==> src/rtl/wb_trace_buffer.sv <==
// rtl/wb_trace_buffer.sv - WB-stage register-write trace FIFO with cycle stamps
module wb_trace_buffer #(
    parameter int DEPTH  = 16,
    parameter int DATA_W = 16,
    parameter int REG_W  = 4,
    parameter int CYC_W  = 12
) (
    input  logic                              clock,
    input  logic                              reset,
    input  logic                              trace_enable,
    input  logic                              trace_clear,
    input  logic                              cpu_halt,
    input  logic                              wb_reg_write,
    input  logic [REG_W-1:0]                  wb_write_reg,
    input  logic [DATA_W-1:0]                 wb_write_data,
    input  logic                              wb_r0_write,
    input  logic [DATA_W-1:0]                 wb_r0_data,
    output logic                              trace_valid,
    input  logic                              trace_ready,
    output logic [CYC_W+1+REG_W+DATA_W-1:0]   trace_data,
    output logic [$clog2(DEPTH):0]            trace_count,
    output logic                              trace_overflow,
    output logic [7:0]                        trace_drops,
    output logic                              trace_frozen
);

    localparam int AW = $clog2(DEPTH);
    localparam int CW = AW + 1;
    localparam int EW = CYC_W + 1 + REG_W + DATA_W;

    typedef enum logic [1:0] {
        ST_DISABLED = 2'd0,
        ST_CAPTURE  = 2'd1,
        ST_FROZEN   = 2'd2
    } state_t;

    state_t          r_state;
    logic            r_frozen;
    logic [CYC_W-1:0] r_cycle;
    logic [EW-1:0]   r_mem [DEPTH];
    logic [AW-1:0]   r_rd_ptr;
    logic [AW-1:0]   r_wr_ptr;
    logic [CW-1:0]   r_count;
    logic            r_overflow;
    logic [7:0]      r_drops;

    logic            w_pop;
    logic            w_capture;
    logic            w_ev_p;
    logic            w_ev_r;
    logic [CW-1:0]   w_free;
    logic            w_acc_p;
    logic            w_acc_r;
    logic [1:0]      w_n_push;
    logic [1:0]      w_n_drop;
    logic [AW-1:0]   w_wr_r_addr;
    logic [EW-1:0]   w_entry_p;
    logic [EW-1:0]   w_entry_r;
    logic [8:0]      w_drops_sum;

    assign w_pop     = (r_count != '0) && trace_ready;
    assign w_capture = (r_state == ST_CAPTURE);
    assign w_ev_p    = w_capture && wb_reg_write;
    assign w_ev_r    = w_capture && wb_r0_write;

    // Slots available this cycle, counting the slot freed by a concurrent pop
    assign w_free  = CW'(DEPTH) - r_count + CW'(w_pop);
    assign w_acc_p = w_ev_p && (w_free != '0);
    assign w_acc_r = w_ev_r && (w_acc_p ? (w_free >= CW'(2)) : (w_free != '0));

    assign w_n_push = {1'b0, w_acc_p} + {1'b0, w_acc_r};
    assign w_n_drop = {1'b0, w_ev_p & ~w_acc_p} + {1'b0, w_ev_r & ~w_acc_r};

    // Primary sits nearer the head; R0 goes in the slot after it when both land
    assign w_wr_r_addr = r_wr_ptr + AW'(w_acc_p);
    assign w_entry_p   = {r_cycle, 1'b0, wb_write_reg, wb_write_data};
    assign w_entry_r   = {r_cycle, 1'b1, {REG_W{1'b0}}, wb_r0_data};

    assign w_drops_sum = {1'b0, r_drops} + {7'd0, w_n_drop};

    // Trace control FSM; clear wins over every other transition
    always_ff @(posedge clock or negedge reset) begin
        if (!reset) begin
            r_state  <= ST_DISABLED;
            r_frozen <= 1'b0;
        end else if (trace_clear) begin
            r_state  <= ST_DISABLED;
            r_frozen <= 1'b0;
        end else begin
            case (r_state)
                ST_DISABLED: begin
                    if (trace_enable) begin
                        r_state <= ST_CAPTURE;
                    end
                end
                ST_CAPTURE: begin
                    if (cpu_halt) begin
                        r_state  <= ST_FROZEN;
                        r_frozen <= 1'b1;
                    end else if (!trace_enable) begin
                        r_state <= ST_DISABLED;
                    end
                end
                ST_FROZEN: begin
                    r_state  <= ST_FROZEN;
                    r_frozen <= 1'b1;
                end
                default: begin
                    r_state  <= ST_DISABLED;
                    r_frozen <= 1'b0;
                end
            endcase
        end
    end

    // Free-running stamp while tracing is armed or frozen
    always_ff @(posedge clock or negedge reset) begin
        if (!reset) begin
            r_cycle <= '0;
        end else if (trace_clear) begin
            r_cycle <= '0;
        end else if (r_state != ST_DISABLED) begin
            r_cycle <= r_cycle + CYC_W'(1);
        end
    end

    // Entry storage; contents are only meaningful between the pointers
    always_ff @(posedge clock) begin
        if (!trace_clear) begin
            if (w_acc_p) begin
                r_mem[r_wr_ptr] <= w_entry_p;
            end
            if (w_acc_r) begin
                r_mem[w_wr_r_addr] <= w_entry_r;
            end
        end
    end

    // Pointers and occupancy
    always_ff @(posedge clock or negedge reset) begin
        if (!reset) begin
            r_rd_ptr <= '0;
            r_wr_ptr <= '0;
            r_count  <= '0;
        end else if (trace_clear) begin
            r_rd_ptr <= '0;
            r_wr_ptr <= '0;
            r_count  <= '0;
        end else begin
            r_rd_ptr <= r_rd_ptr + AW'(w_pop);
            r_wr_ptr <= r_wr_ptr + AW'(w_n_push);
            r_count  <= r_count - CW'(w_pop) + CW'(w_n_push);
        end
    end

    // Sticky overflow flag and saturating drop counter
    always_ff @(posedge clock or negedge reset) begin
        if (!reset) begin
            r_overflow <= 1'b0;
            r_drops    <= '0;
        end else if (trace_clear) begin
            r_overflow <= 1'b0;
            r_drops    <= '0;
        end else if (w_n_drop != 2'd0) begin
            r_overflow <= 1'b1;
            r_drops    <= w_drops_sum[8] ? 8'hFF : w_drops_sum[7:0];
        end
    end

    assign trace_valid    = (r_count != '0);
    assign trace_data     = trace_valid ? r_mem[r_rd_ptr] : '0;
    assign trace_count    = r_count;
    assign trace_overflow = r_overflow;
    assign trace_drops    = r_drops;
    assign trace_frozen   = r_frozen;

endmodule

==> config.mk <==
export PLATFORM = asap7
export DESIGN_NAME = wb_trace_buffer
export DESIGN_NICKNAME = d
export VERILOG_FILES = /design/src/rtl/wb_trace_buffer.sv
export SDC_FILE = /design/constraint.sdc
export NUM_CORES = 1
export LEC_CHECK = 0
export ABC_CLOCK_PERIOD_IN_PS = 350
export BUFFER_PORTS_ARGS = -buffer_cell BUFx2_ASAP7_75t_R
export CORE_MARGIN = 1
export CORE_UTILIZATION = 50
export CORNER = BC
export DETAILED_ROUTE_END_ITERATION = 10
export PLACE_DENSITY = 0.8
export SETUP_SLACK_MARGIN = 2.0
export SYNTH_ARGS = -nofsm -noshare
export SYNTH_HDL_FRONTEND = slang
export SYNTH_SLANG_ARGS = --single-unit
==> constraint.sdc <==
# times in ps, capacitances in fF
create_clock -name clock -period 350 [get_ports clock]
set_input_delay 35 -clock clock [delete_from_list [all_inputs] [get_ports clock]]
set_output_delay 35 -clock clock [all_outputs]
set_load 5 [all_outputs]
==> metrics.csv, run 1 <==
stage;metric;value;unit
synthesis;syn-cell-area;432.7;µm²
floorplan;start_util;0.5051;
synthesis;synth-compound-area-share;0.3213;
detailed_routing;wirelength;11350;µm
global_routing;grt_remaining_overflow;0;
power;p_leak;331.7;nW
timing;worstMarginPinSlew;179.9;ps
clock_network;clock_path_buffers;3;
placement;hpwl;6865;µm
timing;rsz0062_at_grt;true;
detailed_routing;route.vias.total;33910;
power;ir_worst_vdd;0.007584;V
worst_setup_path;end_kind;output pin;
detailed_routing;drtIter0Drc;1108;
global_routing;grt_pass1_wl;16280;µm
synthesis;ys_ff_latch;565;
synthesis;synth-simple-area-share;0.1791;
clock_network;htreeDepth;1;
timing;skew;7.628;ps
floorplan;coreArea;856.6;µm²
worst_setup_path;worstSetupEndpoint;trace_data[1];
worst_setup_path;startpoint_type;flop;
worst_setup_path;critical_path_required;315;ps
placement;place.gp.congestion;0.6023;
placement;pre_cts_slack;12.68;ps
placement;placed_area;432.1;µm²
detailed_routing;drc;0;
synthesis;synthAdderAreaFrac;0.001415;
worst_setup_path;reg2reg_depth;13;
run_status;status;complete, but fails checks;
detailed_routing;wire_per_inst;3.037;µm
synthesis;yosysUniqueCellTypes;52;
synthesis;synth_top_area_cell;DFFHQNx1;
worst_setup_path;timing.rr.end;trace_drops[3];
synthesis;async_reset_ff_frac;0.06549;
synthesis;syn-mean-instance-area;0.1276;µm²
synthesis;netlist_top_cells_count;DFFHQNx1, INVx1, OA211x2, NAND2x1, BUFx2;
global_routing;grtUsageTotal;0.1284;
power;p_total;0.008151;W
worst_setup_path;crit_path_start;r_rd_ptr[1];
timing;finalCriticalPeriod;358.9;ps
clock_network;cts_tree;done;
timing;slew_headroom;0.4378;
clock_network;clkLatencyLatePin;81;ps
timing;fin_crit_sh;1.025;
min_path;hold_class;in2reg;
synthesis;yosysWarnings;1;
floorplan;io_pins;93;
clock_network;root_buffer;BUFx8;
cells_and_area;syn2layout_area_growth;6.395;%
floorplan;die_w;31.42;µm
cells_and_area;fin_area;460.4;µm²
worst_setup_path;crit_arrival;324;ps
timing;hold_viol_final;0;
synthesis;yosysSeqAreaShare;0.3882;
synthesis;yosysTopAreaCellShare;0.3558;
cells_and_area;stdcell_count;3738;
detailed_routing;first_pass_iters;5;
clock_network;numClockSinks;565;
worst_setup_path;rrSetupSlack;14;ps
detailed_routing;ant_nets;0;
timing;fin_tns_setup;-69.86;ps
clock_network;cts_inserted_buffers;29;
synthesis;synth.area.top_cells;DFFHQNx1, OA211x2, NAND2x1, AOI21x1, BUFx2;
placement;placedCellCount;3552;
cells_and_area;antennaDiodeCount;0;
cells_and_area;final_net_count;3491;
timing;setup_slack;-8.893;ps
clock_network;clkTransAtPathRegs;15;ps
timing;setup_viol;19;
global_routing;grt_max_degree;75;
power;powerDensity;17700;mW/mm²
global_routing;grt_pass1_vias;28830;
synthesis;synth_cells;3391;
run_status;violations;negative setup slack;
timing;final_max_slew_viol_count;0;
worst_setup_path;worstSetupPathType;reg2out;
worst_setup_path;critPathMaxFanout;40;
floorplan;die_y;31.42;µm
run;max-cap-violations;0;
floorplan;die_area;987.0;µm²
synthesis;synth-xor-area-share;0.005223;
synthesis;yosysMostFrequentCell;DFFHQNx1;
floorplan;rows;108;
synthesis;synth_ff_type;DFFHQNx1;
synthesis;synth_comb_area_leader;compound AO/OA/AOI/OAI gates;
placement;port_buffers;92;
timing;max_freq;2.786;GHz
cells_and_area;final_layout_size_suffix_gt1_frac;0.2936;
detailed_routing;viasPerCell;9.071;
worst_setup_path;r2r-start;trace_count[3];
-- power breakdown --
part / internal (W) / switching, W / leakage, nW / total (W)
registers: 0.00279 / 0.000181 / 80.1 / 0.00298
clock network: 0.00101 / 0.000916 / 13.0 / 0.00193
logic: 0.00167 / 0.00157 / 239 / 0.00324
-- worst max-delay path, cell delays in order, from the launching register on --
cell	delay [ps]
DFFASRHQNx1	52
BUFx10	25
BUFx10	28
NAND2x1	19
OA211x2	22
OR3x1	12
AND3x1	21
OA21x2	19
BUFx2	20
-- layout by cell type, fill, tap and decap left out, drive strengths merged --
master	netlist	final
BUF	354	384
CKINVDC	0	2
AO31	1	1
XOR2	2	2
OR2	13	13
INV	379	387
OR5	9	9
AND5	7	7
OA21	114	114
TIEHI	1	37
FA	3	3
AOI22	68	68
AO32	158	158
OA211	362	362
NAND3	4	4
OR4	21	21
AO21	215	215
AOI221	1	1
OAI21	62	62
AOI211	1	1
DFFHQN	528	528
NAND2	343	343
NOR2	24	24
AO221	27	27
AND2	66	66
OR3	162	162
AO22	32	32
NOR3	4	4
DFFASRHQN	37	37
AND4	13	13
AO211	2	2
XNOR2	12	12
OA31	2	2
AND3	184	184
AOI21	180	180
-- how the worst min path moves through the flow --
stage                          start       endpoint  slack (ps)  cells past startpoint
floorplan                      reset     r_cycle[0]          18                      0
global placement         r_mem[5][3]    r_mem[5][3]          35                      1
detailed placement      r_mem[13][7]   r_mem[13][7]          35                      1
CTS                   wb_r0_data[12]  r_mem[10][12]        0.09                      3
global route        wb_write_data[7]    r_mem[5][7]         0.6                      4
finish              wb_write_data[8]   r_mem[13][8]           4                      4
-- cells by family after synthesis --
kind of cell    Yosys count
compound gates         1225
flops                   565
simple gates            850
xor+xnor                 14
other cells               1
fa+ha+maj                 3
buf+inv                 733
-- state kept, by name, indices dropped and copies added (netlist names) --
name	cells
r_cycle	12
r_mem	528
r_rd_ptr	4
r_state	2
r_wr_ptr	4
trace_count	5
trace_drops	8
trace_frozen	1
trace_overflow	1
-- stage by stage --
stage / util / hold slack, ps
6_report: 0.5374 / 3.870
5_1_grt: 0.5374 / 0.6469
4_1_cts: 0.5302 / 0.08610
3_5_place_dp: 0.5044 / 35.26
3_3_place_gp: 0.5044 / 34.98
2_1_floorplan: - / 18.10
-- layer usage --
metal,GRT usage,wire [µm]
M3,0.2692,5589
M6,0,6
M4,0.03327,1969
M2,0.2925,3370
M5,0.02860,415
M7,0,3
-- layout make-up --
type,count,area (µm²)
sequential,565,168.0
clock buffer,44,12.15
timing repair buffer,340,32.27
tie,37,1.618
clock inverter,10,1.487
multi-input combinational,2092,220.3
fill,4074,396.2
inverter,379,16.65
tap,271,7.902
-- what timing repair did --
item	4_1_cts	5_1_grt
hold buffers	103	1
cloned	1	10
endpoints found under the setup margin	32	35
gates resized for setup	17	69
endpoints found under the hold margin	251	1
pin swaps	4	35
setup buffers	2	15
No activity file was read; power rests on OpenSTA's default activity.
==> run 2: changes to the inputs <==
ABC_CLOCK_PERIOD_IN_PS = 380   (was 350)
MAX_ROUTING_LAYER = M5   (was unset)
PLACE_DENSITY = 0.77   (was 0.8)
clock period = 380 ps   (was 350 ps; I/O delays follow)
==> metrics.csv, run 2 (synthesized netlist as in run 1, its figures left out) <==
stage;metric;value;unit;change
run_status;status;complete, but fails checks;;
run_status;violations;negative setup slack;;
timing;hold_viol_final;0;;unchanged
global_routing;grt_remaining_overflow;0;;unchanged
timing;rsz0062_at_grt;true;;
worst_setup_path;path_cells;BUFx10, BUFx12f, NAND2x1, OA211x2, OR3x1, AND3x1, OA21x2, BUFx2;;
detailed_routing;wire_per_inst;3.057;µm;+0.64%
worst_setup_path;critPathBufInv;3;;unchanged
placement;place.gp.congestion;0.6689;;+11%
clock_network;numClockSinks;565;;unchanged
timing;final_max_slew_viol_count;0;;unchanged
global_routing;grtUsageTotal;0.1663;;+0.03789
worst_setup_path;cp_slowest_cell;DFFASRHQNx1;;
timing;setup_slack;-12.59;ps;-3.700 ps
clock_network;root_buffer;BUFx8;;
cells_and_area;final_net_count;3422;;-2.0%
floorplan;rows;108;;unchanged
worst_setup_path;critPathMaxFanout;62;;+55%
cells_and_area;multi_input_area;220.2;µm²;about the same
worst_setup_path;reg2reg_depth;13;;unchanged
power;powerDensity;16100;mW/mm²;-9.0%
min_path;whs_path_depth;4;;unchanged
cells_and_area;regMostFlops;r_mem;;
cells_and_area;regArea;168.0;µm²;unchanged
clock_network;clkTransAtPathRegs;19;ps;+4 ps
floorplan;coreArea;856.6;µm²;unchanged
min_path;hold_class;in2reg;;
worst_setup_path;path_delay_family;buffers and inverters;;
power;p_leak;319.7;nW;-3.6%
detailed_routing;wl_m2;3696;µm;+9.7%
placement;port_buffers;92;;unchanged
detailed_routing;first_pass_iters;4;;-1
timing;slew_headroom;0.2556;;-0.1823
global_routing;grt_max_degree;135;;+80%
timing;skew;12.03;ps;+4.403 ps
timing;worstMarginPinSlew;238.2;ps;+58.32 ps
timing;fin_crit_sh;1.033;;
detailed_routing;route.vias.total;33380;;-1.6%
global_routing;grt_pass1_vias;28040;;-2.7%
floorplan;start_util;0.5051;;unchanged
worst_setup_path;rrSetupSlack;15;ps;about the same
placement;hpwl;6866;µm;about the same
floorplan;die_area;987.0;µm²;unchanged
detailed_routing;drc;0;;unchanged
power;ir_worst_vdd;0.006714;V;-11%
cells_and_area;fill_cells;4239;;+4.1%
placement;pre_cts_slack;21.41;ps;+8.729 ps
floorplan;die_w;31.42;µm;unchanged
clock_network;clkLatencyLatePin;82;ps;about the same
detailed_routing;ant_nets;0;;unchanged
min_path;hold_start;wb_write_data[2];;
clock_network;cts_inserted_buffers;29;;unchanged
worst_setup_path;r2r-start;trace_count[2];;
worst_setup_path;crit_arrival;355;ps;+31 ps
cells_and_area;fin_area;451.4;µm²;-1.9%
detailed_routing;drtIter0Drc;1006;;-9.2%
global_routing;grt_pass1_wl;16160;µm;-0.76%
clock_network;clock_path_buffers;3;;unchanged
cells_and_area;stdcell_count;3668;;-1.9%
detailed_routing;dr_wl_m4;1840;µm;-6.6%
timing;fin_tns_setup;-59.65;ps;+10.21 ps
cells_and_area;final_layout_size_suffix_gt1_frac;0.2779;;-0.01573
worst_setup_path;timing.rr.end;trace_drops[3];;
detailed_routing;wl_m3;5368;µm;-4.0%
worst_setup_path;end_kind;output pin;;
timing;max_freq;2.547;GHz;
clock_network;cts_tree;done;;
min_path;hold_end;r_mem[0][2];;
detailed_routing;wirelength;11210;µm;-1.2%
floorplan;io_pins;93;;unchanged
placement;placedCellCount;3521;;-0.87%
floorplan;die_y;31.42;µm;unchanged
run;max-cap-violations;0;;unchanged
worst_setup_path;worstSetupPathType;reg2out;;
timing;whs;1.808;ps;-2.062 ps
cells_and_area;final_common_cell;DFFHQNx1;;
cells_and_area;mostFrequentLayoutCells;DFFHQNx1, INVx1, OA211x2;;
detailed_routing;viasPerCell;9.100;;+0.31%
worst_setup_path;startpoint_type;flop;;
cells_and_area;syn2layout_area_growth;4.330;%;
timing;finalCriticalPeriod;392.6;ps;
cells_and_area;antennaDiodeCount;0;;unchanged
timing;setup_viol;8;;-11
placement;placed_area;428.8;µm²;-0.76%
worst_setup_path;critical_path_required;342;ps;+27 ps
worst_setup_path;slowest_delay;53;ps;about the same
cells_and_area;largest_reg_flops;528;;unchanged
clock_network;htreeDepth;1;;unchanged
[run 2: cell count changes in the layout (fill, tap and decap cells not counted), sizes merged]
cell	before	now
INV	387	389
CKINVDC	2	0
BUF	384	314
[run 2: stage by stage]
stage | utilization | power [W]
4_1_cts | 0.5220 | 0.007108
2_1_floorplan | - | 0.005073
5_1_grt | 0.5270 | 0.007404
3_3_place_gp | 0.5006 | 0.005447
3_5_place_dp | 0.5006 | 0.005461
6_report | 0.5270 | 0.007270
[run 2: repair_timing]
action / CTS / global route
gates cloned: 0 / 8
gates resized for setup: 1 / 55
pin swaps: 5 / 20
endpoints found under the setup margin: 7 / 33
hold endpoints to repair: 120 / 0
setup buffers: 0 / 7
hold buffers: 79 / 0
[run 2: cell type report]
| cell class | count | share of cell area |
|---|---|---|
| clock inverter | 9 | 0.001905 |
| sequential | 565 | 0.3721 |
| multi-input combinational | 2092 | 0.4878 |
| tap | 271 | 0.01750 |
| clock buffer | 44 | 0.02584 |
| timing repair buffer | 270 | 0.05419 |
| inverter | 379 | 0.03691 |
| timing repair inverter | 1 | 0.0001292 |
| tie | 37 | 0.003585 |
[run 2: metal layers]
layer	vias up	track usage	share of wire
M7	-	-	0
M6	0	-	0
M5	0	0.02294	0.027
M4	275	0.03308	0.16
M3	3097	0.2589	0.48
M2	18090	0.3068	0.33
M1	11920	-	-
[run 2: worst min-delay path: cells and delay by family]
family                 cells  cell delay [ps]
AO/OA/AOI/OAI              2               19
buffers and inverters      2               35
[run 2: worst max-delay path by stage]
stage               cells after the start              to           start  slack, ps
floorplan                              12  trace_drops[3]  trace_count[0]         33
global placement                       11  trace_count[3]  trace_count[0]         26
detailed placement                     11  trace_count[3]  trace_count[0]         21
CTS                                     6  trace_data[20]     r_rd_ptr[0]          4
global route                            8  trace_data[11]     r_rd_ptr[1]         -6
finish                                  8  trace_data[11]     r_rd_ptr[1]        -13
[run 2: power by group]
part | internal [W] | switching (W)
sequential | 0.00257 | 0.000174
combinational | 0.00145 | 0.00136
clock | 0.000881 | 0.000826
==> run 3: changes to the inputs <==
SETUP_SLACK_MARGIN = unset   (was 2.0)
SKIP_CTS_REPAIR_TIMING = 1   (was unset)
==> metrics.csv, run 3 (synthesized netlist as in run 1, its figures left out) <==
stage;metric;value;unit;change
clock_network;numClockSinks;565;;unchanged
timing;worstMarginPinSlew;236.6;ps;-1.583 ps
timing;rsz0062_at_grt;true;;
worst_setup_path;r2r-start;trace_count[0];;
cells_and_area;final_layout_size_suffix_gt1_frac;0.2704;;-0.007510
cells_and_area;fin_area;448.6;µm²;-0.63%
cells_and_area;final_net_count;3398;;-0.70%
worst_setup_path;end_kind;output pin;;
clock_network;cts_tree;done;;
timing;finalCriticalPeriod;396.6;ps;+3.984 ps
power;ir_worst_vdd;0.006828;V;+1.7%
global_routing;grt_pass1_vias;27580;;-1.6%
timing;skew;12.26;ps;+0.2278 ps
floorplan;die_area;987.0;µm²;unchanged
worst_setup_path;critical_path_required;342;ps;about the same
detailed_routing;wl_m2;3689;µm;-0.19%
global_routing;grt_pass1_wl;15950;µm;-1.3%
global_routing;grtUsageTotal;0.1641;;-0.002188
cells_and_area;syn2layout_area_growth;3.676;%;
clock_network;clkLatencyLatePin;82;ps;about the same
detailed_routing;dr_wl_m4;1756;µm;-4.6%
worst_setup_path;critPathMaxFanout;60;;-3.2%
detailed_routing;drc;0;;unchanged
cells_and_area;multi_input_area;219.8;µm²;-0.21%
clock_network;htreeDepth;1;;unchanged
worst_setup_path;startpoint_type;flop;;
worst_setup_path;timing.rr.end;trace_drops[3];;
timing;setup_slack;-16.58;ps;-3.984 ps
power;p_leak;316.4;nW;-1.0%
cells_and_area;largest_reg_flops;528;;unchanged
placement;hpwl;6866;µm;unchanged
detailed_routing;wl_m3;5321;µm;-0.88%
worst_setup_path;worstSetupEndpoint;trace_data[24];;
cells_and_area;regMostFlops;r_mem;;
detailed_routing;route.vias.total;32850;;-1.6%
worst_setup_path;reg2reg_depth;12;;-1
timing;setup_viol;13;;+5
detailed_routing;wirelength;11060;µm;-1.4%
worst_setup_path;crit_arrival;359;ps;+4 ps
floorplan;coreArea;856.6;µm²;unchanged
worst_setup_path;worstSetupPathType;reg2out;;
timing;hold_viol_final;0;;unchanged
floorplan;start_util;0.5051;;unchanged
run;max-cap-violations;0;;unchanged
cells_and_area;fill_cells;4258;;+0.45%
global_routing;grt_max_degree;135;;unchanged
placement;placed_area;428.8;µm²;unchanged
cells_and_area;mostFrequentLayoutCells;DFFHQNx1, INVx1, OA211x2;;
floorplan;io_pins;93;;unchanged
timing;whs;1.848;ps;+0.03977 ps
cells_and_area;final_common_cell;DFFHQNx1;;
cells_and_area;stdcell_count;3644;;-0.65%
detailed_routing;ant_nets;0;;unchanged
power;p_total;0.007217;W;-0.74%
clock_network;clock_path_buffers;3;;unchanged
run_status;status;complete, but fails checks;;
placement;place.gp.congestion;0.6689;;unchanged
detailed_routing;wire_per_inst;3.034;µm;-0.74%
timing;final_max_slew_viol_count;0;;unchanged
floorplan;die_y;31.42;µm;unchanged
clock_network;clkTransAtPathRegs;16;ps;-2 ps
timing;slew_headroom;0.2605;;+0.004947
floorplan;rows;108;;unchanged
min_path;hold_class;in2reg;;
timing;fin_tns_setup;-97.94;ps;-38.29 ps
clock_network;root_buffer;BUFx8;;
power;powerDensity;16090;mW/mm²;-0.11%
worst_setup_path;rrSetupSlack;16;ps;about the same
timing;fin_crit_sh;1.044;;+0.01048
run_status;violations;negative setup slack;;
global_routing;grt_remaining_overflow;0;;unchanged
detailed_routing;viasPerCell;9.014;;-0.94%
placement;placedCellCount;3521;;unchanged
floorplan;die_w;31.42;µm;unchanged
detailed_routing;drtIter0Drc;1043;;+3.7%
placement;port_buffers;92;;unchanged
timing;max_freq;2.522;GHz;-1.0%
worst_setup_path;crit_path_start;r_rd_ptr[1];;
detailed_routing;first_pass_iters;4;;unchanged
cells_and_area;regArea;168.0;µm²;unchanged
clock_network;cts_inserted_buffers;29;;unchanged
cells_and_area;antennaDiodeCount;0;;unchanged
-- run 3: where the power goes --
group	switching (W)	internal [W]	total, W
Sequential	0.000173	0.00257	0.00275
Clock	0.000824	0.000881	0.00171
Combinational	0.00135	0.00142	0.00276
-- run 3: critical path, cell delays in order, from the launching register on --
cell and delay, ps:
DFFASRHQNx1 46, BUFx6f 24, BUFx10 37, NAND2x1 23
OA211x2 22, OR3x1 14, AND3x1 22, OA21x2 19
BUFx2 20
-- run 3: worst min-delay path by stage --
stage	cells after the start	from	endpoint	slack, ps
after floorplan	0	reset	r_cycle[0]	21
after global placement	1	r_mem[13][14]	r_mem[13][14]	35
after detailed placement	1	r_mem[3][20]	r_mem[3][20]	35
after CTS	2	trace_enable	r_state[0]	-33
after global routing	2	wb_write_reg[0]	r_mem[5][16]	0.2
final	4	wb_write_data[2]	r_mem[13][2]	2
-- run 3: layout make-up --
cell class | count | area share
Multi-Input combinational cell | 2092 | 0.4898
Clock buffer | 44 | 0.02600
Inverter | 379 | 0.03715
Sequential cell | 565 | 0.3745
Tie cell | 37 | 0.003608
Timing Repair inverter | 1 | 0.0001300
Clock inverter | 9 | 0.001918
Timing Repair Buffer | 246 | 0.04927
Tap cell | 271 | 0.01762
-- run 3: through the flow --
step                      utilization  setup slack [ps]
final                          0.5237            -16.58
after global routing           0.5237            -7.090
after floorplan                     -             32.69
after global placement         0.5006             25.89
after detailed placement       0.5006             21.41
after CTS                      0.5152            -5.938
-- run 3: layer usage --
| layer | vias up | part of all wire | track usage |
|---|---|---|---|
| M6 | 0 | 0 | - |
| M7 | - | 0 | - |
| M1 | 11870 | - | - |
| M2 | 17850 | 0.33 | 0.3035 |
| M3 | 2880 | 0.48 | 0.2539 |
| M5 | 0 | 0.026 | 0.02535 |
| M4 | 251 | 0.16 | 0.03131 |
